Note: the PDK is modified. The flow below ran on ASAP7 with modified .lib files, in which the cells' delays, pin capacitances and power were randomly rescaled. The results are therefore not those of the original ASAP7. The other PDK files (.lef, .gds, wire RC) are unchanged.

`src/rtl/gesture_cmd_sched_if.sv`:
```
// rtl/gesture_cmd_sched_if.sv - gesture command scheduler sensor/consumer bus
interface gesture_cmd_sched_if #(
   parameter int DEPTH_LOG2 = 2
);
   logic [7:0]            gest_data;
   logic                  cmd_valid;
   logic                  cmd_ready;
   logic [3:0]            cmd_code;
   logic                  beep_req;
   logic [DEPTH_LOG2:0]   fifo_level;
   logic [7:0]            drop_cnt;

   modport master (
      output gest_data, cmd_ready,
      input  cmd_valid, cmd_code, beep_req, fifo_level, drop_cnt
   );

   modport slave (
      input  gest_data, cmd_ready,
      output cmd_valid, cmd_code, beep_req, fifo_level, drop_cnt
   );
endinterface

```
`src/rtl/gesture_cmd_sched.sv`:
```
// rtl/gesture_cmd_sched.sv - gesture edge detect, repeat lockout, command FIFO and beep ack
module gesture_cmd_sched #(
   parameter int LOCKOUT_CYC = 25_000_000,
   parameter int BEEP_CYC    = 5_000_000,
   parameter int DEPTH_LOG2  = 2
) (
   input  logic               clk,
   input  logic               rst_n,
   gesture_cmd_sched_if.slave bus
);
   localparam int DEPTH   = 1 << DEPTH_LOG2;
   localparam int LVL_W   = DEPTH_LOG2 + 1;
   localparam int LOCK_W  = (LOCKOUT_CYC > 1) ? $clog2(LOCKOUT_CYC) : 1;
   localparam int BEEP_W  = (BEEP_CYC > 1) ? $clog2(BEEP_CYC) : 1;
   localparam logic [LOCK_W-1:0] LOCK_LOAD = LOCK_W'(LOCKOUT_CYC - 1);
   localparam logic [BEEP_W-1:0] BEEP_LOAD = BEEP_W'(BEEP_CYC - 1);

   typedef enum logic {L_IDLE, L_LOCK} lock_state_t;
   typedef enum logic {B_IDLE, B_ON}   beep_state_t;

   logic [3:0] g_r, g_d, pedge;
   logic       pedge_multi, pedge_single;
   logic       unused_gest_hi;

   logic [3:0]            mem [DEPTH];
   logic [DEPTH_LOG2-1:0] wr_ptr, rd_ptr;
   logic [LVL_W-1:0]      level;
   logic                  full, pop, accept, push, drop;
   logic [7:0]            drop_cnt;

   lock_state_t       lock_state, lock_next;
   logic [LOCK_W-1:0] lock_cnt, lock_cnt_next;
   logic [3:0]        last_code, last_code_next;

   beep_state_t       beep_state, beep_next;
   logic [BEEP_W-1:0] beep_cnt, beep_cnt_next;

   assign unused_gest_hi = ^bus.gest_data[7:4];

   always_ff @(posedge clk or negedge rst_n) begin
      if (!rst_n) begin
         g_r <= 4'd0;
         g_d <= 4'd0;
      end else begin
         g_r <= bus.gest_data[3:0];
         g_d <= g_r;
      end
   end

   // x & (x-1) clears the lowest set bit; anything left means two or more edges
   assign pedge        = g_r & ~g_d;
   assign pedge_multi  = |(pedge & (pedge - 4'd1));
   assign pedge_single = (pedge != 4'd0) && !pedge_multi;

   assign full   = (level == LVL_W'(DEPTH));
   assign pop    = (level != '0) && bus.cmd_ready;
   assign accept = pedge_single && ((lock_state == L_IDLE) || (pedge != last_code));
   assign push   = accept && (!full || pop);
   assign drop   = pedge_multi || (accept && full && !pop);

   // Storage is not reset: the head is masked by cmd_valid, so stale entries never leak
   always_ff @(posedge clk) begin
      if (push) mem[wr_ptr] <= pedge;
   end

   always_ff @(posedge clk or negedge rst_n) begin
      if (!rst_n) begin
         wr_ptr <= '0;
         rd_ptr <= '0;
         level  <= '0;
      end else begin
         if (push) wr_ptr <= wr_ptr + DEPTH_LOG2'(1);
         if (pop)  rd_ptr <= rd_ptr + DEPTH_LOG2'(1);
         case ({push, pop})
            2'b10:   level <= level + LVL_W'(1);
            2'b01:   level <= level - LVL_W'(1);
            default: level <= level;
         endcase
      end
   end

   always_ff @(posedge clk or negedge rst_n) begin
      if (!rst_n)                         drop_cnt <= 8'd0;
      else if (drop && drop_cnt != 8'hFF) drop_cnt <= drop_cnt + 8'd1;
   end

   always_ff @(posedge clk or negedge rst_n) begin
      if (!rst_n) begin
         lock_state <= L_IDLE;
         lock_cnt   <= '0;
         last_code  <= 4'd0;
      end else begin
         lock_state <= lock_next;
         lock_cnt   <= lock_cnt_next;
         last_code  <= last_code_next;
      end
   end

   always_comb begin
      lock_next      = lock_state;
      lock_cnt_next  = lock_cnt;
      last_code_next = last_code;
      case (lock_state)
         L_IDLE: ;
         L_LOCK: begin
            if (lock_cnt == '0) lock_next     = L_IDLE;
            else                lock_cnt_next = lock_cnt - LOCK_W'(1);
         end
         default: lock_next = L_IDLE;
      endcase
      // Only a command that actually reached the FIFO arms the lockout
      if (push) begin
         lock_next      = L_LOCK;
         lock_cnt_next  = LOCK_LOAD;
         last_code_next = pedge;
      end
   end

   always_ff @(posedge clk or negedge rst_n) begin
      if (!rst_n) begin
         beep_state <= B_IDLE;
         beep_cnt   <= '0;
      end else begin
         beep_state <= beep_next;
         beep_cnt   <= beep_cnt_next;
      end
   end

   always_comb begin
      beep_next     = beep_state;
      beep_cnt_next = beep_cnt;
      case (beep_state)
         B_IDLE: ;
         B_ON: begin
            if (beep_cnt == '0) beep_next     = B_IDLE;
            else                beep_cnt_next = beep_cnt - BEEP_W'(1);
         end
         default: beep_next = B_IDLE;
      endcase
      if (pop) begin
         beep_next     = B_ON;
         beep_cnt_next = BEEP_LOAD;
      end
   end

   assign bus.cmd_valid  = (level != '0);
   assign bus.cmd_code   = bus.cmd_valid ? mem[rd_ptr] : 4'd0;
   assign bus.beep_req   = (beep_state == B_ON);
   assign bus.fifo_level = level;
   assign bus.drop_cnt   = drop_cnt;
endmodule

```
`src/flat_wrapper.sv`:
```
// flat-port wrapper written by rule: the top's interface ports become plain ports
module gesture_cmd_sched_flat 
#(
   parameter int LOCKOUT_CYC = 25_000_000,
   parameter int BEEP_CYC    = 5_000_000,
   parameter int DEPTH_LOG2  = 2
)
  (clk, rst_n, bus_gest_data, bus_cmd_ready, bus_cmd_valid, bus_cmd_code, bus_beep_req, bus_fifo_level, bus_drop_cnt);
  gesture_cmd_sched_if #(.DEPTH_LOG2(DEPTH_LOG2)) bus_i ();
  input  logic clk;
  input  logic rst_n;
  input wire logic [$bits(bus_i.gest_data)-1:0] bus_gest_data;
  input wire logic [$bits(bus_i.cmd_ready)-1:0] bus_cmd_ready;
  output wire logic [$bits(bus_i.cmd_valid)-1:0] bus_cmd_valid;
  output wire logic [$bits(bus_i.cmd_code)-1:0] bus_cmd_code;
  output wire logic [$bits(bus_i.beep_req)-1:0] bus_beep_req;
  output wire logic [$bits(bus_i.fifo_level)-1:0] bus_fifo_level;
  output wire logic [$bits(bus_i.drop_cnt)-1:0] bus_drop_cnt;
  assign bus_i.gest_data = bus_gest_data;
  assign bus_i.cmd_ready = bus_cmd_ready;
  assign bus_cmd_valid = bus_i.cmd_valid;
  assign bus_cmd_code = bus_i.cmd_code;
  assign bus_beep_req = bus_i.beep_req;
  assign bus_fifo_level = bus_i.fifo_level;
  assign bus_drop_cnt = bus_i.drop_cnt;
  gesture_cmd_sched #(.LOCKOUT_CYC(LOCKOUT_CYC), .BEEP_CYC(BEEP_CYC), .DEPTH_LOG2(DEPTH_LOG2)) u_core (.clk(clk), .rst_n(rst_n), .bus(bus_i));
endmodule
```
`config.mk`:
```
export PLATFORM = asap7
export DESIGN_NAME = gesture_cmd_sched_flat
export DESIGN_NICKNAME = d
export VERILOG_FILES = /design/src/rtl/gesture_cmd_sched_if.sv /design/src/rtl/gesture_cmd_sched.sv /design/src/flat_wrapper.sv
export SDC_FILE = /design/constraint.sdc
export NUM_CORES = 1
export LEC_CHECK = 0
export CAP_MARGIN = 20
export CORE_ASPECT_RATIO = 1.4
export CORE_MARGIN = 0.75
export CORE_UTILIZATION = 30
export CORNER = TC
export CTS_CLUSTER_DIAMETER = 50
export DETAILED_ROUTE_END_ITERATION = 12
export DONT_BUFFER_PORTS = 1
export HOLD_SLACK_MARGIN = 6.0
export PLACE_DENSITY = 0.48
export SETUP_SLACK_MARGIN = 50.0
export SLEW_MARGIN = 10
export SYNTH_ARGS = -nofsm -noshare
export SYNTH_HDL_FRONTEND = slang
export SYNTH_SLANG_ARGS = --single-unit
export TC_NLDM_LIB_FILES = /design/modified/asap7sc7p5t_AO_RVT_TT_nldm_211120.lib /design/modified/asap7sc7p5t_INVBUF_RVT_TT_nldm_220122.lib /design/modified/asap7sc7p5t_OA_RVT_TT_nldm_211120.lib /design/modified/asap7sc7p5t_SIMPLE_RVT_TT_nldm_211120.lib /design/modified/asap7sc7p5t_SEQ_RVT_TT_nldm_220123.lib
```
`constraint.sdc`:
```
# times in ps, capacitances in fF
create_clock -name clk -period 290 [get_ports clk]
set_clock_uncertainty 20 [all_clocks]
set_input_delay 87 -clock clk [delete_from_list [all_inputs] [get_ports clk]]
set_output_delay 87 -clock clk [all_outputs]
set_load 1 [all_outputs]
```
`asap7_excerpts/config.mk`:
```
# Excerpt of asap7/config.mk
# A value set with ?= is a default, which the design's own settings replace.
export DONT_USE_CELLS          = *x1p*_ASAP7* *xp*_ASAP7*
export DONT_USE_CELLS          += SDF* ICG*
export MIN_ROUTING_LAYER       ?= M2
export MIN_CLK_ROUTING_LAYER   ?= M4
export MAX_ROUTING_LAYER       ?= M7
```
`asap7_excerpts/tech.lef`:
```
# Excerpt of asap7/lef/asap7_tech_1x_201209.lef
LAYER M1
  TYPE ROUTING ;
  DIRECTION VERTICAL ;
  PITCH 0.036 ;
  WIDTH 0.018 ;
END M1
LAYER M2
  TYPE ROUTING ;
  DIRECTION HORIZONTAL ;
  WIDTH 0.018 ;
  PITCH 0.045 0.036 ;
END M2
LAYER M3
  TYPE ROUTING ;
  DIRECTION VERTICAL ;
  PITCH 0.036 ;
  WIDTH 0.018 ;
END M3
LAYER M4
  TYPE ROUTING ;
  DIRECTION HORIZONTAL ;
  PITCH 0.048 ;
  WIDTH 0.024 ;
END M4
LAYER M5
  TYPE ROUTING ;
  DIRECTION VERTICAL ;
  PITCH 0.048 ;
  WIDTH 0.024 ;
END M5
LAYER M6
  TYPE ROUTING ;
  DIRECTION HORIZONTAL ;
  PITCH 0.064 ;
  WIDTH 0.032 ;
END M6
LAYER M7
  TYPE ROUTING ;
  DIRECTION VERTICAL ;
  PITCH 0.064 ;
  WIDTH 0.032 ;
  TYPE ROUTING ;
  DIRECTION VERTICAL ;
END M7
# Excerpt of asap7/lef/asap7sc7p5t_28_R_1x_220121a.lef
SITE asap7sc7p5t
  CLASS CORE ;
  SIZE 0.054 BY 0.270 ;
END asap7sc7p5t
```
`asap7_excerpts/setRC.tcl`:
```
# Excerpt of asap7/setRC.tcl
# Resistance in kohm and capacitance in fF, per um of wire. Final timing uses extracted values instead.
set_layer_rc -layer M2 -resistance 4.62311E-02 -capacitance 1.84542E-01
set_layer_rc -layer M3 -resistance 3.63251E-02 -capacitance 1.53955E-01
set_layer_rc -layer M4 -resistance 2.03083E-02 -capacitance 1.89434E-01
set_layer_rc -layer M5 -resistance 1.93005E-02 -capacitance 1.71593E-01
set_layer_rc -layer M6 -resistance 1.18619E-02 -capacitance 1.76146E-01
set_layer_rc -layer M7 -resistance 1.25311E-02 -capacitance 1.47030E-01
set_wire_rc -signal -resistance 3.23151E-02 -capacitance 1.73323E-01
set_wire_rc -clock -resistance 5.13971E-02 -capacitance 1.44549E-01
```
`asap7_excerpts/modified/cells.lib`:
```
/* Modified .lib (not the original ASAP7 values) */
/* Excerpt of the modified library that the flow read. It holds, for a selection of cell families,
   the type with the most instances after synthesis of the first run. It also covers part of the
   worst setup path after synthesis of the first run. Delay tables are given for some arcs of that
   path, cut to the rows and columns near its slews and loads. Where several tables fit an arc's
   edges, the slowest sets its delay; tables that set no delay on this path are left out. The other
   tables are samples, cut to their first index points. Units and nominal conditions, the same in
   each file, are given once. Other cells, attributes and tables are omitted. */
/* /design/modified/asap7sc7p5t_AO_RVT_TT_nldm_211120.lib (modified) */
library (asap7sc7p5t_AO_RVT_TT_nldm_211120) {
  delay_model : table_lookup;
  capacitive_load_unit (1,ff);
  leakage_power_unit : "1pW";
  time_unit : "1ps";
  voltage_unit : "1V";
  nom_voltage : 0.7;
  lu_table_template (delay_template_7x7_x1) {
    variable_1 : input_net_transition;
    variable_2 : total_output_net_capacitance;
  }
  cell (AOI21x1_ASAP7_75t_R) {
    area : 0.11664;
    leakage_power () {
      value : 55.862;
    }
    pin (Y) {
      direction : output;
      function : "(!A1 * !B) + (!A2 * !B)";
      timing () {
        related_pin : "A1";
        timing_sense : negative_unate;
        timing_type : combinational;
        cell_rise (delay_template_7x7_x1) {
          index_1 ("5, 10");
          index_2 ("0.36, 0.72");
          values ( \
            "7.64831, 9.07864", \
            "8.81575, 10.2325" \
          );
        }
      }
    }
    pin (A1) {
      direction : input;
      capacitance : 1.04577;
      rise_capacitance : 1.0329;
      fall_capacitance : 1.04577;
    }
    pin (A2) {
      direction : input;
      capacitance : 0.905492;
      rise_capacitance : 0.905492;
      fall_capacitance : 0.904717;
    }
    pin (B) {
      direction : input;
      capacitance : 1.06631;
      rise_capacitance : 1.06631;
      fall_capacitance : 1.06446;
    }
  }
}
/* /design/modified/asap7sc7p5t_INVBUF_RVT_TT_nldm_220122.lib (modified) */
library (asap7sc7p5t_INVBUF_RVT_TT_nldm_211120) {
  lu_table_template (delay_template_7x7_x1) {
    variable_1 : input_net_transition;
    variable_2 : total_output_net_capacitance;
  }
  cell (BUFx2_ASAP7_75t_R) {
    area : 0.0729;
    leakage_power () {
      value : 73.67;
    }
    pin (Y) {
      direction : output;
      function : "A";
    }
    pin (A) {
      direction : input;
      capacitance : 0.65182;
      rise_capacitance : 0.65182;
      fall_capacitance : 0.651761;
    }
  }
  cell (BUFx3_ASAP7_75t_R) {
    area : 0.08748;
    pin (Y) {
      direction : output;
      function : "A";
      timing () {
        related_pin : "A";
        timing_sense : positive_unate;
        timing_type : combinational;
        cell_fall (delay_template_7x7_x1) {
          index_1 ("10, 20");
          index_2 ("2.88, 5.76, 11.52");
          values ( \
            "13.3682, 15.8103, 20.1475", \
            "15.7537, 18.1823, 22.4095" \
          );
        }
      }
    }
    pin (A) {
      direction : input;
      capacitance : 0.7681;
      rise_capacitance : 0.7681;
      fall_capacitance : 0.768071;
    }
  }
  cell (INVx1_ASAP7_75t_R) {
    area : 0.04374;
    leakage_power () {
      value : 48.6009;
    }
    pin (Y) {
      direction : output;
      function : "!A";
      timing () {
        related_pin : "A";
        timing_sense : negative_unate;
        timing_type : combinational;
        cell_rise (delay_template_7x7_x1) {
          index_1 ("5, 10");
          index_2 ("0.72, 1.44, 2.88");
          values ( \
            "5.94015, 8.46348, 13.3949", \
            "7.48145, 9.98967, 14.8891" \
          );
        }
      }
    }
    pin (A) {
      direction : input;
      capacitance : 0.582732;
      rise_capacitance : 0.582732;
      fall_capacitance : 0.582468;
    }
  }
}
/* /design/modified/asap7sc7p5t_OA_RVT_TT_nldm_211120.lib (modified) */
library (asap7sc7p5t_OA_RVT_TT_nldm_211120) {
  lu_table_template (delay_template_7x7_x1) {
    variable_1 : input_net_transition;
    variable_2 : total_output_net_capacitance;
  }
  cell (OA21x2_ASAP7_75t_R) {
    area : 0.10206;
    leakage_power () {
      value : 76.4635;
    }
    pin (Y) {
      direction : output;
      function : "(A1 * B) + (A2 * B)";
      timing () {
        related_pin : "A1";
        timing_sense : positive_unate;
        timing_type : combinational;
        cell_rise (delay_template_7x7_x1) {
          index_1 ("5, 10");
          index_2 ("1.44, 2.88");
          values ( \
            "17.8797, 21.0058", \
            "19.1689, 22.2929" \
          );
        }
      }
    }
    pin (A1) {
      direction : input;
      capacitance : 0.554684;
      rise_capacitance : 0.547145;
      fall_capacitance : 0.554684;
    }
    pin (A2) {
      direction : input;
      capacitance : 0.584891;
      rise_capacitance : 0.583924;
      fall_capacitance : 0.584891;
    }
    pin (B) {
      direction : input;
      capacitance : 0.572654;
      rise_capacitance : 0.572654;
      fall_capacitance : 0.565111;
    }
  }
}
/* /design/modified/asap7sc7p5t_SIMPLE_RVT_TT_nldm_211120.lib (modified) */
library (asap7sc7p5t_SIMPLE_RVT_TT_nldm_211120) {
  lu_table_template (delay_template_7x7_x1) {
    variable_1 : input_net_transition;
    variable_2 : total_output_net_capacitance;
  }
  power_lut_template (power_template_7x7_x1) {
    variable_1 : input_transition_time;
    variable_2 : total_output_net_capacitance;
  }
  cell (AND3x1_ASAP7_75t_R) {
    area : 0.08748;
    leakage_power () {
      value : 46.3496;
    }
    pin (Y) {
      direction : output;
      function : "(A * B * C)";
    }
    pin (A) {
      direction : input;
      capacitance : 0.748989;
      rise_capacitance : 0.74816;
      fall_capacitance : 0.748989;
    }
    pin (B) {
      direction : input;
      capacitance : 0.702329;
      rise_capacitance : 0.702329;
      fall_capacitance : 0.687198;
    }
    pin (C) {
      direction : input;
      capacitance : 0.701408;
      rise_capacitance : 0.701408;
      fall_capacitance : 0.684882;
    }
  }
  cell (AND4x1_ASAP7_75t_R) {
    area : 0.10206;
    pin (Y) {
      direction : output;
      function : "(A * B * C * D)";
      timing () {
        related_pin : "C";
        timing_sense : positive_unate;
        timing_type : combinational;
        cell_rise (delay_template_7x7_x1) {
          index_1 ("20, 40, 80");
          index_2 ("2.88, 5.76");
          values ( \
            "31.0276, 39.8698", \
            "33.4876, 42.3629", \
            "37.3751, 46.4298" \
          );
        }
      }
    }
    pin (A) {
      direction : input;
      capacitance : 0.755167;
      rise_capacitance : 0.753698;
      fall_capacitance : 0.755167;
    }
    pin (B) {
      direction : input;
      capacitance : 0.701702;
      rise_capacitance : 0.701702;
      fall_capacitance : 0.687285;
    }
    pin (C) {
      direction : input;
      capacitance : 0.697616;
      rise_capacitance : 0.697616;
      fall_capacitance : 0.680834;
    }
    pin (D) {
      direction : input;
      capacitance : 0.721079;
      rise_capacitance : 0.721079;
      fall_capacitance : 0.704599;
    }
  }
  cell (MAJx2_ASAP7_75t_R) {
    area : 0.13122;
    leakage_power () {
      value : 131.749;
    }
    pin (Y) {
      direction : output;
      function : "(A * B) + (A * C) + (B * C)";
      timing () {
        related_pin : "A";
        timing_sense : positive_unate;
        timing_type : combinational;
        cell_rise (delay_template_7x7_x1) {
          index_1 ("5, 10");
          index_2 ("1.44, 2.88, 5.76");
          values ( \
            "18.0994, 21.3111, 26.7643", \
            "19.3314, 22.5367, 27.9897" \
          );
        }
      }
    }
    pin (A) {
      direction : input;
      capacitance : 0.543832;
      rise_capacitance : 0.543501;
      fall_capacitance : 0.543832;
    }
    pin (B) {
      direction : input;
      capacitance : 1.02622;
      rise_capacitance : 1.01808;
      fall_capacitance : 1.02622;
    }
    pin (C) {
      direction : input;
      capacitance : 0.872699;
      rise_capacitance : 0.872699;
      fall_capacitance : 0.871942;
    }
  }
  cell (NAND2x1_ASAP7_75t_R) {
    area : 0.08748;
    leakage_power () {
      value : 68.4266;
    }
    pin (Y) {
      direction : output;
      function : "(!A) + (!B)";
      timing () {
        related_pin : "B";
        timing_sense : negative_unate;
        timing_type : combinational;
        cell_rise (delay_template_7x7_x1) {
          index_1 ("5, 10, 20");
          index_2 ("0.72, 1.44, 2.88");
          values ( \
            "6.98777, 9.53056, 14.3956", \
            "8.43446, 10.9299, 15.8051", \
            "11.046, 13.9273, 18.8007" \
          );
        }
      }
      internal_power () {
        related_pin : "B";
        rise_power (power_template_7x7_x1) {
          index_1 ("5, 10");
          index_2 ("0.72, 1.44, 2.88");
          values ( \
            "0.205529, 0.213704, 0.220326", \
            "0.197443, 0.203849, 0.211258" \
          );
        }
      }
    }
    pin (A) {
      direction : input;
      capacitance : 1.28724;
      rise_capacitance : 1.28724;
      fall_capacitance : 1.24016;
    }
    pin (B) {
      direction : input;
      capacitance : 1.28743;
      rise_capacitance : 1.2855;
      fall_capacitance : 1.28743;
    }
  }
  cell (NOR2x1_ASAP7_75t_R) {
    area : 0.08748;
    leakage_power () {
      value : 45.1345;
    }
    pin (Y) {
      direction : output;
      function : "(!A * !B)";
      timing () {
        related_pin : "B";
        timing_sense : negative_unate;
        timing_type : combinational;
        cell_fall (delay_template_7x7_x1) {
          index_1 ("20, 40");
          index_2 ("0.72, 1.44, 2.88, 5.76");
          values ( \
            "6.77562, 8.60378, 11.5229, 16.9934", \
            "8.86141, 11.3532, 15.1985, 21.1084" \
          );
        }
      }
    }
    pin (A) {
      direction : input;
      capacitance : 1.16158;
      rise_capacitance : 1.11794;
      fall_capacitance : 1.16158;
    }
    pin (B) {
      direction : input;
      capacitance : 1.17993;
      rise_capacitance : 1.17993;
      fall_capacitance : 1.17706;
    }
  }
  cell (OR3x1_ASAP7_75t_R) {
    area : 0.08748;
    leakage_power () {
      value : 52.3568;
    }
    pin (Y) {
      direction : output;
      function : "(A) + (B) + (C)";
      timing () {
        related_pin : "A";
        timing_sense : positive_unate;
        timing_type : combinational;
        cell_rise (delay_template_7x7_x1) {
          index_1 ("5, 10");
          index_2 ("0.72, 1.44, 2.88");
          values ( \
            "12.3734, 15.2195, 20.6281", \
            "13.9318, 16.7725, 22.1896" \
          );
        }
      }
    }
    pin (A) {
      direction : input;
      capacitance : 0.66249;
      rise_capacitance : 0.66249;
      fall_capacitance : 0.660141;
    }
    pin (B) {
      direction : input;
      capacitance : 0.619429;
      rise_capacitance : 0.606752;
      fall_capacitance : 0.619429;
    }
    pin (C) {
      direction : input;
      capacitance : 0.61975;
      rise_capacitance : 0.60589;
      fall_capacitance : 0.61975;
    }
  }
  cell (TIEHIx1_ASAP7_75t_R) {
    area : 0.04374;
    leakage_power () {
      value : 0.84176;
    }
    pin (H) {
      direction : output;
      function : "1";
    }
  }
  cell (XNOR2x2_ASAP7_75t_R) {
    area : 0.16038;
    leakage_power () {
      value : 203.422;
    }
    pin (Y) {
      direction : output;
      function : "(A * B) + (!A * !B)";
      timing () {
        related_pin : "B";
        timing_sense : negative_unate;
        timing_type : combinational;
        when : "!A";
        cell_fall (delay_template_7x7_x1) {
          index_1 ("20, 40, 80");
          index_2 ("1.44, 2.88");
          values ( \
            "33.6496, 36.857", \
            "37.1024, 40.3056", \
            "42.0562, 45.2362" \
          );
        }
      }
      internal_power () {
        related_pin : "B";
        when : "!A";
        rise_power (power_template_7x7_x1) {
          index_1 ("5, 10, 20");
          index_2 ("1.44, 2.88, 5.76");
          values ( \
            "0.426031, 0.43285, 0.439551", \
            "0.422587, 0.429123, 0.435579", \
            "0.417515, 0.424051, 0.430874" \
          );
        }
      }
    }
    pin (A) {
      direction : input;
      capacitance : 1.08937;
      rise_capacitance : 1.0846;
      fall_capacitance : 1.08937;
    }
    pin (B) {
      direction : input;
      capacitance : 1.05319;
      rise_capacitance : 1.05319;
      fall_capacitance : 0.936062;
    }
  }
}
/* /design/modified/asap7sc7p5t_SEQ_RVT_TT_nldm_220123.lib (modified) */
library (asap7sc7p5t_SEQ_RVT_TT_nldm_220123) {
  lu_table_template (delay_template_7x7) {
    variable_1 : input_net_transition;
    variable_2 : total_output_net_capacitance;
  }
  power_lut_template (passive_power_template_7x1) {
    variable_1 : input_transition_time;
  }
  cell (DFFASRHQNx1_ASAP7_75t_R) {
    area : 0.37908;
    leakage_power () {
      value : 245.272;
    }
    pin (QN) {
      direction : output;
      function : "IQN";
      timing () {
        related_pin : "CLK";
        timing_sense : non_unate;
        timing_type : rising_edge;
        cell_rise (delay_template_7x7) {
          index_1 ("5, 10");
          index_2 ("2.88, 5.76, 11.52");
          values ( \
            "59.1515, 71.9889, 94.0822", \
            "60.7247, 73.5629, 95.6565" \
          );
        }
      }
    }
    pin (CLK) {
      direction : input;
      capacitance : 0.573995;
      rise_capacitance : 0.573995;
      fall_capacitance : 0.571759;
      internal_power () {
        when : "(!D * !RESETN * !SETN * !QN)";
        rise_power (passive_power_template_7x1) {
          index_1 ("5, 10, 20");
          values ( \
            "0.355129, 0.351264, 0.344773" \
          );
        }
      }
    }
    pin (D) {
      direction : input;
      capacitance : 0.696482;
      rise_capacitance : 0.696482;
      fall_capacitance : 0.692856;
    }
    pin (RESETN) {
      direction : input;
      capacitance : 0.91734;
      rise_capacitance : 0.91734;
      fall_capacitance : 0.914282;
    }
    pin (SETN) {
      direction : input;
      capacitance : 1.33852;
      rise_capacitance : 1.33578;
      fall_capacitance : 1.33852;
    }
    ff (IQN,IQNN) {
      clear : "!SETN";
      clocked_on : "CLK";
      next_state : "!D";
      preset : "!RESETN";
    }
  }
}
```
Results with the modified .lib:
* After elaboration in Yosys (flattened, before gate mapping)
Memories as Yosys holds them, arrays and structs flattened. Index checks and enable logic that the tools add are counted.
Operators by class: equality and inequality tests 7, muxes and demuxes 16, bitwise gates (word level) 4, reduce and logical (&&, ||, !) cells 23, add/subtract/negate cells 8
Operators with widths (count):
- 2-to-1 mux 25 bit | 3
- 2-to-1 mux 23 bit | 3
- logical NOT 25 bit | 1
- subtractor 25 x 1 -> 25 bit (second input constant) | 1
- logical NOT 23 bit | 1
- subtractor 23 x 1 -> 23 bit (second input constant) | 1
- adder 8 x 1 -> 8 bit (second input constant) | 1
- AND 4 bit | 2
- 2-to-1 mux 1 bit | 8
- != test 8 bit (second input constant) | 1
- logical AND 1 bit | 7
- one-hot mux 3 bit (2 select lines) | 1
- nonzero test 2 bit | 3
- adder 2 x 1 -> 2 bit (second input constant) | 2
- 2-to-1 mux 4 bit | 1
- != test 2 x 1 -> 1 bit (second input constant) | 2
- != test 4 bit | 1
- NOT 4 bit | 1
- AND reduction 2 bit | 2
- nonzero test 4 bit | 1
- OR reduction 4 bit | 1
- subtractor 4 x 1 -> 4 bit (second input constant) | 1
- adder 3 x 1 -> 3 bit (second input constant) | 1
- == test 3 bit (second input constant) | 1
- other kinds (7) | 11
Word-level totals: bits in writable memories 16, output and inout bits 17, memories 1, flip-flop bits (word level) 77, input port bits 11, word-level logic and storage cells 70
Memories:
- u_core.mem | words 4, width 4, read ports 1, clocked after memory_dff 0, wr ports 1, line gesture_cmd_sched.sv:25 | logic [3:0] mem [DEPTH];

* Longest topological paths before layout
Gate-level depths: netlist of the first run.
depth after elaboration 12, depth in mapped cells 10, mapped depth without buffers 7

* Least setup slack after synthesis of the first run
Ideal clock, no wire load.
path type reg2reg, from register u_core.lock_cnt[0], to register u_core.lock_cnt[1], stages on the path, launching flop included 9, path slack -7.2 ps, clock period less this slack 297.2 ps, setup time 19.3 ps, arrival 257.9 ps, required time 250.7 ps, buffers on the path 1, path through DFFASRHQNx1 -> AND4x1 -> AND5x1 -> AND4x1 -> NOR2x1 -> BUFx3 -> NAND2x1 -> XNOR2x2 -> NAND2x1
On the way: cells in the longest elaborated chain, start to end 4, elaborated cells on any way between the ends 7, classes of those cells 1 x add/sub; 1 x eq/ne; 3 x mux; 2 x reduce/logical
Ends and longest elaborated chain:
- start, declared | line gesture_cmd_sched.sv:32 | logic [LOCK_W-1:0] lock_cnt, lock_cnt_next;
- start signal, assigned | line gesture_cmd_sched.sv:94 | lock_cnt <= lock_cnt_next;
- subtractor 25 x 1 -> 25 bit | line gesture_cmd_sched.sv:107 | else lock_cnt_next = lock_cnt - LOCK_W'(1);
- 2-to-1 mux 25 bit | line gesture_cmd_sched.sv:106 | if (lock_cnt == '0) lock_next = L_IDLE;
- 2-to-1 mux 25 bit | line gesture_cmd_sched.sv:103 | case (lock_state)
- 2-to-1 mux 25 bit | line gesture_cmd_sched.sv:112 | if (push) begin
Parallel ways exist; a longest one is shown, timed or not. The select of a mux whose other input is x is not followed. A chain may end at the register's enable or synchronous reset.

* Final worst setup path of the first run
from register u_core.level[0], in the netlist u_core.bus.fifo_level[0], to output bus_cmd_code[1]
On the way: cells in the longest elaborated chain, start to end 2
Ends and longest elaborated chain:
- start, declared | line gesture_cmd_sched.sv:27 | logic [LVL_W-1:0] level;
- start signal, assigned | line gesture_cmd_sched.sv:75 | 2'b10: level <= level + LVL_W'(1);
- start signal, assigned | line gesture_cmd_sched.sv:76 | 2'b01: level <= level - LVL_W'(1);
- start signal, assigned | line gesture_cmd_sched.sv:77 | default: level <= level;
- nonzero test 3 bit | line gesture_cmd_sched.sv:146 | assign bus.cmd_valid = (level != '0);
- net bus_cmd_valid | line flat_wrapper.sv:14 | output wire logic [$bits(bus_i.cmd_valid)-1:0] bus_cmd_valid;
- 2-to-1 mux 4 bit | line gesture_cmd_sched.sv:147 | assign bus.cmd_code = bus.cmd_valid ? mem[rd_ptr] : 4'd0;
- end, declared | line flat_wrapper.sv:15 | output wire logic [$bits(bus_i.cmd_code)-1:0] bus_cmd_code;
The timed path passes the listed nets, and every way through them passes these cells.

* Cells and area after synthesis of the first run, for the excerpt's cell types
Instances and area:
- DFFASRHQNx1 | count 77, area 29.189 µm²
- NAND2x1 | count 54, area 4.724 µm²
- OA21x2 | count 38, area 3.878 µm²
- INVx1 | count 33, area 1.443 µm²
- XNOR2x2 | count 30, area 4.811 µm²
- AND3x1 | count 28, area 2.449 µm²
- OR3x1 | count 19, area 1.662 µm²
- NOR2x1 | count 14, area 1.225 µm²
- AND4x1 | count 12, area 1.225 µm²
- AOI21x1 | count 7, area 0.816 µm²
- BUFx2 | count 7, area 0.510 µm²
- BUFx3 | count 3, area 0.262 µm²
- MAJx2 | count 1, area 0.131 µm²
- TIEHIx1 | count 1, area 0.044 µm²
- other types (22) | count 124, area 17.452 µm²
- total | count 448, area 69.824 µm²

* Cell delays on the worst setup path before layout of the first run
Ideal clock, no wire load.
Start of the path: path type reg2reg, clock arrival at the launching flip-flop 0.0 ps
Arc by arc:
- DFFASRHQNx1 | timing arc CLK to QN, edges rise to rise, input transition 0.0 ps, fanout 5, output load 4.35 fF, arc delay 64.1 ps
- AND4x1 | timing arc D to Y, edges rise to rise, input transition 46.9 ps, fanout 4, output load 3.33 fF, arc delay 34.9 ps
- AND5x1 | timing arc E to Y, edges rise to rise, input transition 26.7 ps, fanout 4, output load 4.00 fF, arc delay 41.0 ps
- AND4x1 | timing arc C to Y, edges rise to rise, input transition 32.0 ps, fanout 5, output load 3.50 fF, arc delay 34.4 ps
- NOR2x1 | timing arc B to Y, edges rise to fall, input transition 27.6 ps, fanout 3, output load 2.10 fF, arc delay 11.1 ps
- BUFx3 | timing arc A to Y, edges fall to fall, input transition 15.9 ps, fanout 10, output load 8.74 fF, arc delay 19.4 ps
- NAND2x1 | timing arc B to Y, edges fall to rise, input transition 15.6 ps, fanout 1, output load 1.05 fF, arc delay 11.2 ps
- XNOR2x2 | timing arc B to Y, edges rise to fall, input transition 20.2 ps, fanout 1, output load 1.29 fF, arc delay 33.3 ps
- NAND2x1 | timing arc B to Y, edges fall to rise, input transition 10.4 ps, fanout 1, output load 0.70 fF, arc delay 8.4 ps
End of the path: arrival 257.9 ps, required time 250.7 ps, path slack -7.2 ps

Results with the modified .lib:
==> results of run 1 <==
[cells in the mapped netlist, drive strengths merged (2+ instances only)]
cell	n
AND4	12
OA21	38
OA211	9
AND2	22
NAND3	2
XNOR2	30
OR4	7
NOR2	14
DFFHQN	16
DFFASRHQN	77
NOR3	2
AND3	28
NAND2	54
AND5	9
OR2	7
INV	37
AOI21	7
XOR2	17
AO21	3
OAI21	15
BUF	16
OR3	19
[flip-flops by register name (all words and copies together), names as in the netlist]
name and count:
u_core.beep_cnt 23, u_core.bus.beep_req 1, u_core.bus.drop_cnt 8, u_core.bus.fifo_level 3, u_core.g_d 4, u_core.g_r 4
u_core.last_code 4, u_core.lock_cnt 25, u_core.lock_state 1, u_core.mem 16, u_core.rd_ptr 2, u_core.wr_ptr 2
[critical path, delay by kind of cell, from the launching register on]
| family | cells | cell delay [ps] |
|---|---|---|
| AND/OR/NAND/NOR | 1 | 45 |
| buffers and inverters | 1 | 13 |
| flip-flops | 1 | 59 |
| AO/OA/AOI/OAI | 1 | 22 |
[repair_timing]
action,CTS,global route
pin swaps,67,38
cloned,6,0
endpoints found under the hold margin,81,0
setup buffers,40,13
hold buffers,5,0
setup endpoints to repair,93,88
[final timing paths]
kind	start	endpoint	slack [ps]	cells after the start
max	u_core.bus.fifo_level[0]	bus_cmd_code[1]	-5	3
min	bus_gest_data[0]	u_core.g_r[0]	17	1
max reg2reg	u_core.g_r[2]	u_core.bus.drop_cnt[1]	-2	8
min reg2reg	u_core.g_r[3]	u_core.g_d[3]	26	1
max in group asynchronous	rst_n	u_core.lock_cnt[7]	193	1
min in group asynchronous	rst_n	u_core.beep_cnt[21]	20	1
[area by class of cell]
type                            count  area share [%]
Timing Repair Buffer              112            13.5
Sequential cell                    93            35.7
Inverter                           37            1.98
Clock buffer                       11            1.77
Clock inverter                      5           0.985
Tap cell                          132            4.06
Multi-Input combinational cell    301            38.4
Tie cell                           77            3.55
[per-stage QoR]
| stage | power, mW | cells | cell area (um2) |
|---|---|---|---|
| after global routing | 1.91 | 768 | 94.8 |
| after floorplan | 1.21 | 524 | 74.4 |
| after global placement | 1.28 | 688 | 80.8 |
| final | 1.85 | 768 | 94.8 |
| after CTS | 1.82 | 755 | 92.7 |
| after detailed placement | 1.29 | 688 | 80.8 |
[power by group through the flow]
stage                     registers [mW]  clock network (mW)  logic, mW
final                              0.684               0.359      0.807
after global routing               0.690               0.377      0.840
after CTS                          0.685               0.366      0.768
after detailed placement           0.703                   0      0.585
after global placement             0.701                   0      0.582
after floorplan                    0.708                   0      0.502
[metal layers]
| layer | wire [um] | track usage [%] |
|---|---|---|
| M2 | 498 | 12.4 |
| M3 | 694 | 12.3 |
| M4 | 44 | 1.26 |
| M5 | 24 | 1.65 |
| M6 | 0 | 0 |
| M7 | 0 | 0 |
[cell families after synthesis]
| kind of cell | Yosys count | synth area share (%) |
|---|---|---|
| adders and majority gates | 1 | 0.188 |
| buffers and inverters | 53 | 4.91 |
| and+or+nand+nor | 177 | 23.6 |
| other | 1 | 0.0626 |
| xor gates and xnor gates | 47 | 10.8 |
| AOI/OAI and AO/OA | 76 | 12.0 |
| DFF | 93 | 48.5 |
[cells in the final DEF (no fill, tap or decap), types with 9 or more instances in the layout]
cell          n
DFFASRHQNx1  77
TIEHIx1      77
BUFx3        72
OA21x2       38
NAND2x1      30
XNOR2x2      30
INVx1        27
BUFx6f       25
NAND2x2      24
AND3x1       19
XOR2x2       17
OR3x1        17
DFFHQNx1     16
OAI21x1      15
AND2x4       12
NOR2x1       11
AND2x2       10
OA211x2       9
AND4x1        9
BUFx4         9
==> results.ini, run 1 <==
[timing]
max_clock_freq_ghz = 3.39
relSlewSlack_pct = 68.3
post-route-period-util_pct = 102
finalSetupViolations = 17
hold_slack_ps = 16.7
rsz0062_at_grt = yes
setup_tns_ps = -26.1
fin_ws_ps = -4.65
worst_pin_slew_ps = 102
period_minus_slack_ps = 295
finalHoldViolCount = 0
slew_viol_final = 0

[yosys]
seq_area_frac_synth_pct = 48.5
yosysUniqueCellTypes = 36
ys_seq_elements = 93
yosys-top-cells-area = DFFASRHQNx1, XNOR2x2, NAND2x1
synth_area_um2 = 69.8
ys.flop_type = DFFASRHQNx1
synth_area_per_cell_um2 = 0.156
synth_top_cell_by_area = DFFASRHQNx1
ys_warn_count = 1
synth_cells = 448
netlist.area_leader.share_pct = 41.8
synth-async-reset-ratio_pct = 82.8

[floorplan]
core_um2 = 229
die_w_um = 14.4
rows = 66
io_pins = 28
die_h_um = 19.6
start_util_pct = 30.5
dieArea_um2 = 281

[clock_tree]
htreeDepth = 3
clock_latency_ps = 45
ctsRootBufferMaster = BUFx4
clk_pin_slew_ps = 22
cts_buffers = 9
cts_buffer_depth = 2
clock_sinks = 93
tritoncts = done

[route]
via_count = 4571
drt.antenna.violating_nets = 0
dr.pass1.iters = 2
drt_iter0_markers = 75
drc = 0
routed_via_density = 5.95
wire_per_inst_um = 1.64
drt_wl_total_um = 1260

[grt]
grt_max_degree = 78
grt_pass1_vias = 4398
grt_usage_pct = 5.70
gr-total-overflow = 0
grt_pass1_wl_um = 2090

[setup_path]
crit_required_ps = 183
critPathLaunchType = register
endpoint_kind = output pin
crit_slowest_cell = DFFASRHQNx1
cp_cell_sequence = INVx2 > OR3x2 > OA21x2
cp.arrival_ps = 188
setup.worst_path.class = reg2out
path_max_fanout = 7
cp_slowest_stage_delay_ps = 59

[final_layout]
fillCellCount = 1083
multi_input_area_um2 = 36.4
postLayoutCoreUtil_pct = 41.4
num_antenna_cells = 0
regArea_um2 = 33.9
final_nets = 642
drive_gt1_share_pct = 48.6
syn2layout_area_growth_pct = 35.7

[hold_path]
hold_class = in2reg

[pwr]
ir_worst_vdd_mv = 5.00
switching_power_uw = 554
leakage_nw = 54.7
swShare_pct = 29.9
p_comb_share_pct = 43.6
internal-power_mw = 1.30
p_clk_share_pct = 19.4
power.density_mw_per_mm2 = 19500
p_seq_share_pct = 37.0

[run_status]
status = finished, violations left
violations = negative setup slack

[placed_design]
dp_slack_ps = 5.84
port_buffers = 0
gp_congestion = 0.539
hpwl_um = 814

[run]
max-cap-violations = 0

Note: power is estimated with default switching activity, not from simulation.
==> run 2, diff against run 1 <==
BUFFER_PORTS_ARGS = -buffer_cell BUFx2_ASAP7_75t_R   (was default)
DONT_BUFFER_PORTS = default   (was 1)
PLACE_DENSITY = 0.49   (was 0.48)
Results with the modified .lib:
==> results.ini, run 2 (synthesis results as in run 1) <==
[grt]
gr-total-overflow = 0  ; unchanged
grt_pass1_vias = 4667  ; +6.1%
grt_usage_pct = 6.06  ; +0.36 points
grt_pass1_wl_um = 2210  ; +5.6%
grt_max_degree = 74  ; -5.1%

[pwr]
p_seq_share_pct = 37.0  ; about the same
p_clk_share_pct = 14.1  ; -5.3 points
switching_power_uw = 554  ; +0.10%
p_comb_share_pct = 48.9  ; +5.3 points
power_mw = 1.84  ; -0.30%
power.density_mw_per_mm2 = 19300  ; -1.2%
leakage_nw = 54.9  ; +0.40%
internal-power_mw = 1.29  ; -0.47%
ir_worst_vdd_mv = 4.29  ; -14%
swShare_pct = 30.1  ; +0.12 points

[floorplan]
start_util_pct = 30.5  ; unchanged
die_w_um = 14.4  ; unchanged
dieArea_um2 = 281  ; unchanged
die_h_um = 19.6  ; unchanged
core_um2 = 229  ; unchanged
io_pins = 28  ; unchanged
rows = 66  ; unchanged

[clock_tree]
clk_pin_slew_ps = 22  ; about the same
clock_sinks = 93  ; unchanged
cts_buffer_depth = 2  ; unchanged
htreeDepth = 3  ; unchanged
tritoncts = done
cts_buffers = 9  ; unchanged
ctsRootBufferMaster = BUFx4
clock_latency_ps = 45  ; about the same

[route]
drt.antenna.violating_nets = 0  ; unchanged
wire_per_inst_um = 1.68  ; +2.2%
via_count = 4641  ; +1.5%
drt_iter0_markers = 78  ; +4.0%
routed.top_layer = M5
drc = 0  ; unchanged
drt-m2-wl_um = 490  ; -1.6%
dr.pass1.iters = 3  ; +1
drt_wl_total_um = 1340  ; +5.9%
routed_via_density = 5.83  ; -2.0%
dr_wl_m4_um = 46  ; +4.5%
wl_m3_um = 772  ; +11%

[timing]
finalHoldViolCount = 0  ; unchanged
rsz0062_at_grt = yes
post-route-period-util_pct = 104  ; +2.5 points
finalSetupViolations = 8  ; -9
period_minus_slack_ps = 302  ; +7.38 ps
relSlewSlack_pct = 69.3  ; +1.0 points
slew_viol_final = 0  ; unchanged
fin_ws_ps = -12.0  ; -7.38 ps
setup_tns_ps = -51.2  ; -25.1 ps
max_clock_freq_ghz = 3.31  ; -2.4%
worst_pin_slew_ps = 98.3  ; -3.21 ps

[run_status]
status = finished, violations left
violations = negative setup slack

[run]
max-cap-violations = 0  ; unchanged

[final_layout]
num_antenna_cells = 0  ; unchanged
final_common_cell = BUFx3
fillCellCount = 1110  ; +2.5%
top_regs = u_core.lock_cnt x25, u_core.beep_cnt x23, u_core.mem x16
syn2layout_area_growth_pct = 36.9
largest_reg_flops = 25  ; unchanged
postLayoutCoreUtil_pct = 41.7  ; +0.36 points
drive_gt1_share_pct = 50.3  ; +1.7 points
final_nets = 670  ; +4.4%
top_register = u_core.lock_cnt
layout_common_cells = BUFx3, DFFASRHQNx1, TIEHIx1, OA21x2, NAND2x1

[setup_path]
path_max_fanout = 18  ; +11
critPathLaunchType = register
crit_required_ps = 183  ; about the same
cp.arrival_ps = 195  ; +7 ps
endpoint_kind = output pin
setup.worst_path.class = reg2out

[placed_design]
port_buffers = 23  ; +23
hpwl_um = 863  ; +6.0%
gp_congestion = 0.549  ; +1.9%

[hold_path]
hold_class = in2reg

run 2: changes by cell type in the layout (fill, tap and decap cells not counted), sizes merged:
cell,delta
BUF,+27
INV,+3
CKINVDC,-2
run 2: path summary, 6_finish.rpt:
kind | start | end | slack [ps] | cells after the start
worst max-delay path | u_core.rd_ptr[0] | bus_cmd_code[2] | -12 | 5
worst min-delay path | bus_gest_data[0] | u_core.g_r[0] | 18 | 1
worst max register to register | u_core.g_r[2] | u_core.bus.fifo_level[2] | -1 | 9
worst min register to register | u_core.g_r[3] | u_core.g_d[3] | 28 | 1
max in group asynchronous | rst_n | u_core.lock_cnt[6] | 165 | 3
min in group asynchronous | rst_n | u_core.beep_cnt[22] | 19 | 2
run 2: area by class of cell:
type,count,area [um2],area share [%]
clock buffers,10,1.04,1.08
clock inverters,6,0.437,0.458
inverters,37,1.87,1.95
multi-input cells,301,36.3,38.0
flip-flops and latches,93,33.9,35.4
well taps,132,3.85,4.03
tie cells,77,3.37,3.52
repair buffers,140,14.9,15.6
run 2: timing repair:
item,CTS,global route
hold endpoints to repair,0,1
pin swaps,67,33
setup endpoints to repair,97,97
resized for setup,100,14
setup buffers,45,15
hold buffers,0,1
cloned,3,1
run 2: critical path: stages (launching register included):
cell         delay [ps]
DFFASRHQNx1          52
BUFx5                23
NAND2x1               8
OA211x2              29
OA21x2               20
BUFx2                12
run 2: metal layers:
layer	global-route usage, %	vias to the layer above
M1	-	1847
M5	1.91	0
M3	14.0	104
M4	1.36	25
M6	0	0
M7	0	-
M2	11.9	2665
run 2: power by group through the flow:
stage | Sequential, mW | Clock [mW] | Combinational (mW)
floorplan | 0.708 | 0 | 0.502
finish | 0.683 | 0.260 | 0.901
detailed placement | 0.703 | 0 | 0.663
CTS | 0.682 | 0.266 | 0.862
global route | 0.688 | 0.277 | 0.936
global placement | 0.701 | 0 | 0.659
run 2: stage by stage:
step	hold WS (ps)	cells	worst slack [ps]	instance area, um2
4_1_cts	7.67	779	-13.9	93.4
3_3_place_gp	28.6	715	6.76	83.0
6_report	18.4	796	-12.0	95.6
5_1_grt	13.9	796	-19.7	95.6
2_1_floorplan	27.5	524	0.887	74.4
3_5_place_dp	28.5	715	3.76	83.0
==> run 3, diff against run 2 <==
CTS_BUF_LIST = BUFx8_ASAP7_75t_R BUFx16f_ASAP7_75t_R   (was default)
Results with the modified .lib:
==> results.ini, run 3 (synthesis results as in run 1) <==
[run_status]
status = finished, violations left
violations = negative setup slack

[route]
routed_via_density = 5.92  ; +1.6%
drt-m2-wl_um = 483  ; -1.4%
drt_iter0_markers = 88  ; +13%
via_count = 4644  ; +0.065%
dr_wl_m4_um = 49  ; +6.5%
wire_per_inst_um = 1.71  ; +1.5%
drt_wl_total_um = 1340  ; unchanged
drt.antenna.violating_nets = 0  ; unchanged
drc = 0  ; unchanged
wl_m3_um = 772  ; unchanged
dr.pass1.iters = 3  ; unchanged

[final_layout]
drive_gt1_share_pct = 49.1  ; -1.2 points
largest_reg_flops = 25  ; unchanged
final_nets = 658  ; -1.8%
fin_cells = 784  ; -1.5%
top_regs = u_core.lock_cnt x25, u_core.beep_cnt x23, u_core.mem x16
num_antenna_cells = 0  ; unchanged
final_common_cell = BUFx3
top_register = u_core.lock_cnt
syn2layout_area_growth_pct = 35.5
layout_common_cells = BUFx3, DFFASRHQNx1, TIEHIx1, OA21x2, NAND2x1
postLayoutCoreUtil_pct = 41.3  ; -0.41 points

[clock_tree]
tritoncts = done
ctsRootBufferMaster = BUFx8
clock_latency_ps = 38  ; -7 ps
cts_buffer_depth = 2  ; unchanged
clock_sinks = 93  ; unchanged
cts_hold_buf = 0  ; unchanged
htreeDepth = 3  ; unchanged
clk_pin_slew_ps = 14  ; -7 ps
cts_buffers = 9  ; unchanged

[setup_path]
crit_slowest_cell = DFFASRHQNx1
startpoint = u_core.rd_ptr[0]
worstSetupEndpoint = bus_cmd_code[2]
r2r_cells = 9  ; unchanged
r2r_setup_slack_ps = -0.3  ; about the same
r2r_end = u_core.bus.fifo_level[2]
r2r-start = u_core.g_r[2]
crit_required_ps = 183  ; about the same
cp_slowest_stage_delay_ps = 50  ; -2 ps
critPathLaunchType = register
setup.worst_path.class = reg2out
cp_cell_sequence = BUFx5 > NAND2x1 > OA211x2 > OA21x2 > BUFx2
path_max_fanout = 18  ; unchanged
endpoint_kind = output pin
cp.arrival_ps = 187  ; -8 ps

[floorplan]
dieArea_um2 = 281  ; unchanged
die_w_um = 14.4  ; unchanged
die_h_um = 19.6  ; unchanged
rows = 66  ; unchanged
io_pins = 28  ; unchanged
core_um2 = 229  ; unchanged
start_util_pct = 30.5  ; unchanged

[timing]
post-route-period-util_pct = 101  ; -2.9 points
fin_ws_ps = -3.62  ; +8.41 ps
relSlewSlack_pct = 68.2  ; -1.1 points
setup_tns_ps = -13.1  ; +38.1 ps
worst_pin_slew_ps = 102  ; +3.58 ps
finalHoldViolCount = 0  ; unchanged
slew_viol_final = 0  ; unchanged
max_clock_freq_ghz = 3.41  ; +2.9%
period_minus_slack_ps = 294  ; -8.41 ps
rsz0062_at_grt = yes
finalSetupViolations = 5  ; -3

[grt]
grt_pass1_wl_um = 2200  ; about the same
grt_usage_pct = 6.05  ; -0.012 points
grt_max_degree = 74  ; unchanged
gr-total-overflow = 0  ; unchanged
grt_pass1_vias = 4652  ; -0.32%

[pwr]
power_mw = 1.89  ; +2.7%
leakage_nw = 53.8  ; -2.0%
ir_worst_vdd_mv = 5.09  ; +19%
power.density_mw_per_mm2 = 20000  ; +3.8%

[placed_design]
port_buffers = 23  ; unchanged
post-place-cells = 715  ; unchanged
hpwl_um = 863  ; unchanged
gp_congestion = 0.549  ; unchanged

[run]
max-cap-violations = 0  ; unchanged

[hold_path]
hold_class = in2async

run 3: changes by cell type in the layout (fill, tap and decap cells not counted), sizes merged:
cell | previous run | this run
BUF | 150 | 137
INV | 43 | 44
run 3: timing repair:
item,in CTS,in global routing
endpoints found under the setup margin,90,89
endpoints found under the hold margin,0,0
setup buffers,40,9
cloned,3,1
pin swaps,67,27
gates resized for setup,87,11
run 3: per-layer routing:
layer  up-vias  track usage [%]  share of wire, %
M5           0             2.00               2.3
M7           -                0                 0
M6           0                0                 0
M2        2684             11.8                36
M3         109             13.9                58
M4          27             1.37               3.7
M1        1824                -                 -
run 3: worst min path at each step:
stage | start | endpoint | slack, ps | cells after the start
6_report | rst_n | u_core.beep_cnt[22] | 19 | 1
5_1_grt | rst_n | u_core.beep_cnt[22] | 17 | 1
4_1_cts | rst_n | u_core.beep_cnt[22] | 18 | 1
3_5_place_dp | u_core.g_r[3] | u_core.g_d[3] | 28 | 1
3_3_place_gp | u_core.g_r[0] | u_core.g_d[0] | 29 | 1
2_1_floorplan | u_core.g_r[0] | u_core.g_d[0] | 28 | 1
run 3: layout make-up:
cell class	instances	area, um2
Timing Repair Buffer	128	13.3
Clock buffer	9	1.57
Tie cell	77	3.37
Tap cell	132	3.85
Inverter	37	1.84
Sequential cell	93	33.9
Clock inverter	7	0.496
Multi-Input combinational cell	301	36.3
Fill cell	1109	134
run 3: power by group:
| part | internal, mW | switching, mW |
|---|---|---|
| Sequential | 0.616 | 0.0704 |
| Clock | 0.179 | 0.157 |
| Combinational | 0.541 | 0.331 |
run 3: critical path: cells and delay by family (launching register included):
family / cells / cell delay [ps]
AOI/OAI and AO/OA: 2 / 50
and+or+nand+nor: 1 / 9
DFF: 1 / 50
buffers and inverters: 2 / 35
run 3: through the flow:
step / hold WS (ps) / cell area (um2) / setup WS (ps)
detailed placement: 28.5 / 83.0 / 3.76
finish: 18.5 / 94.6 / -3.62
floorplan: 27.5 / 74.4 / 0.887
global route: 16.5 / 94.6 / -9.02
global placement: 28.6 / 83.0 / 6.76
CTS: 17.7 / 93.2 / -3.95
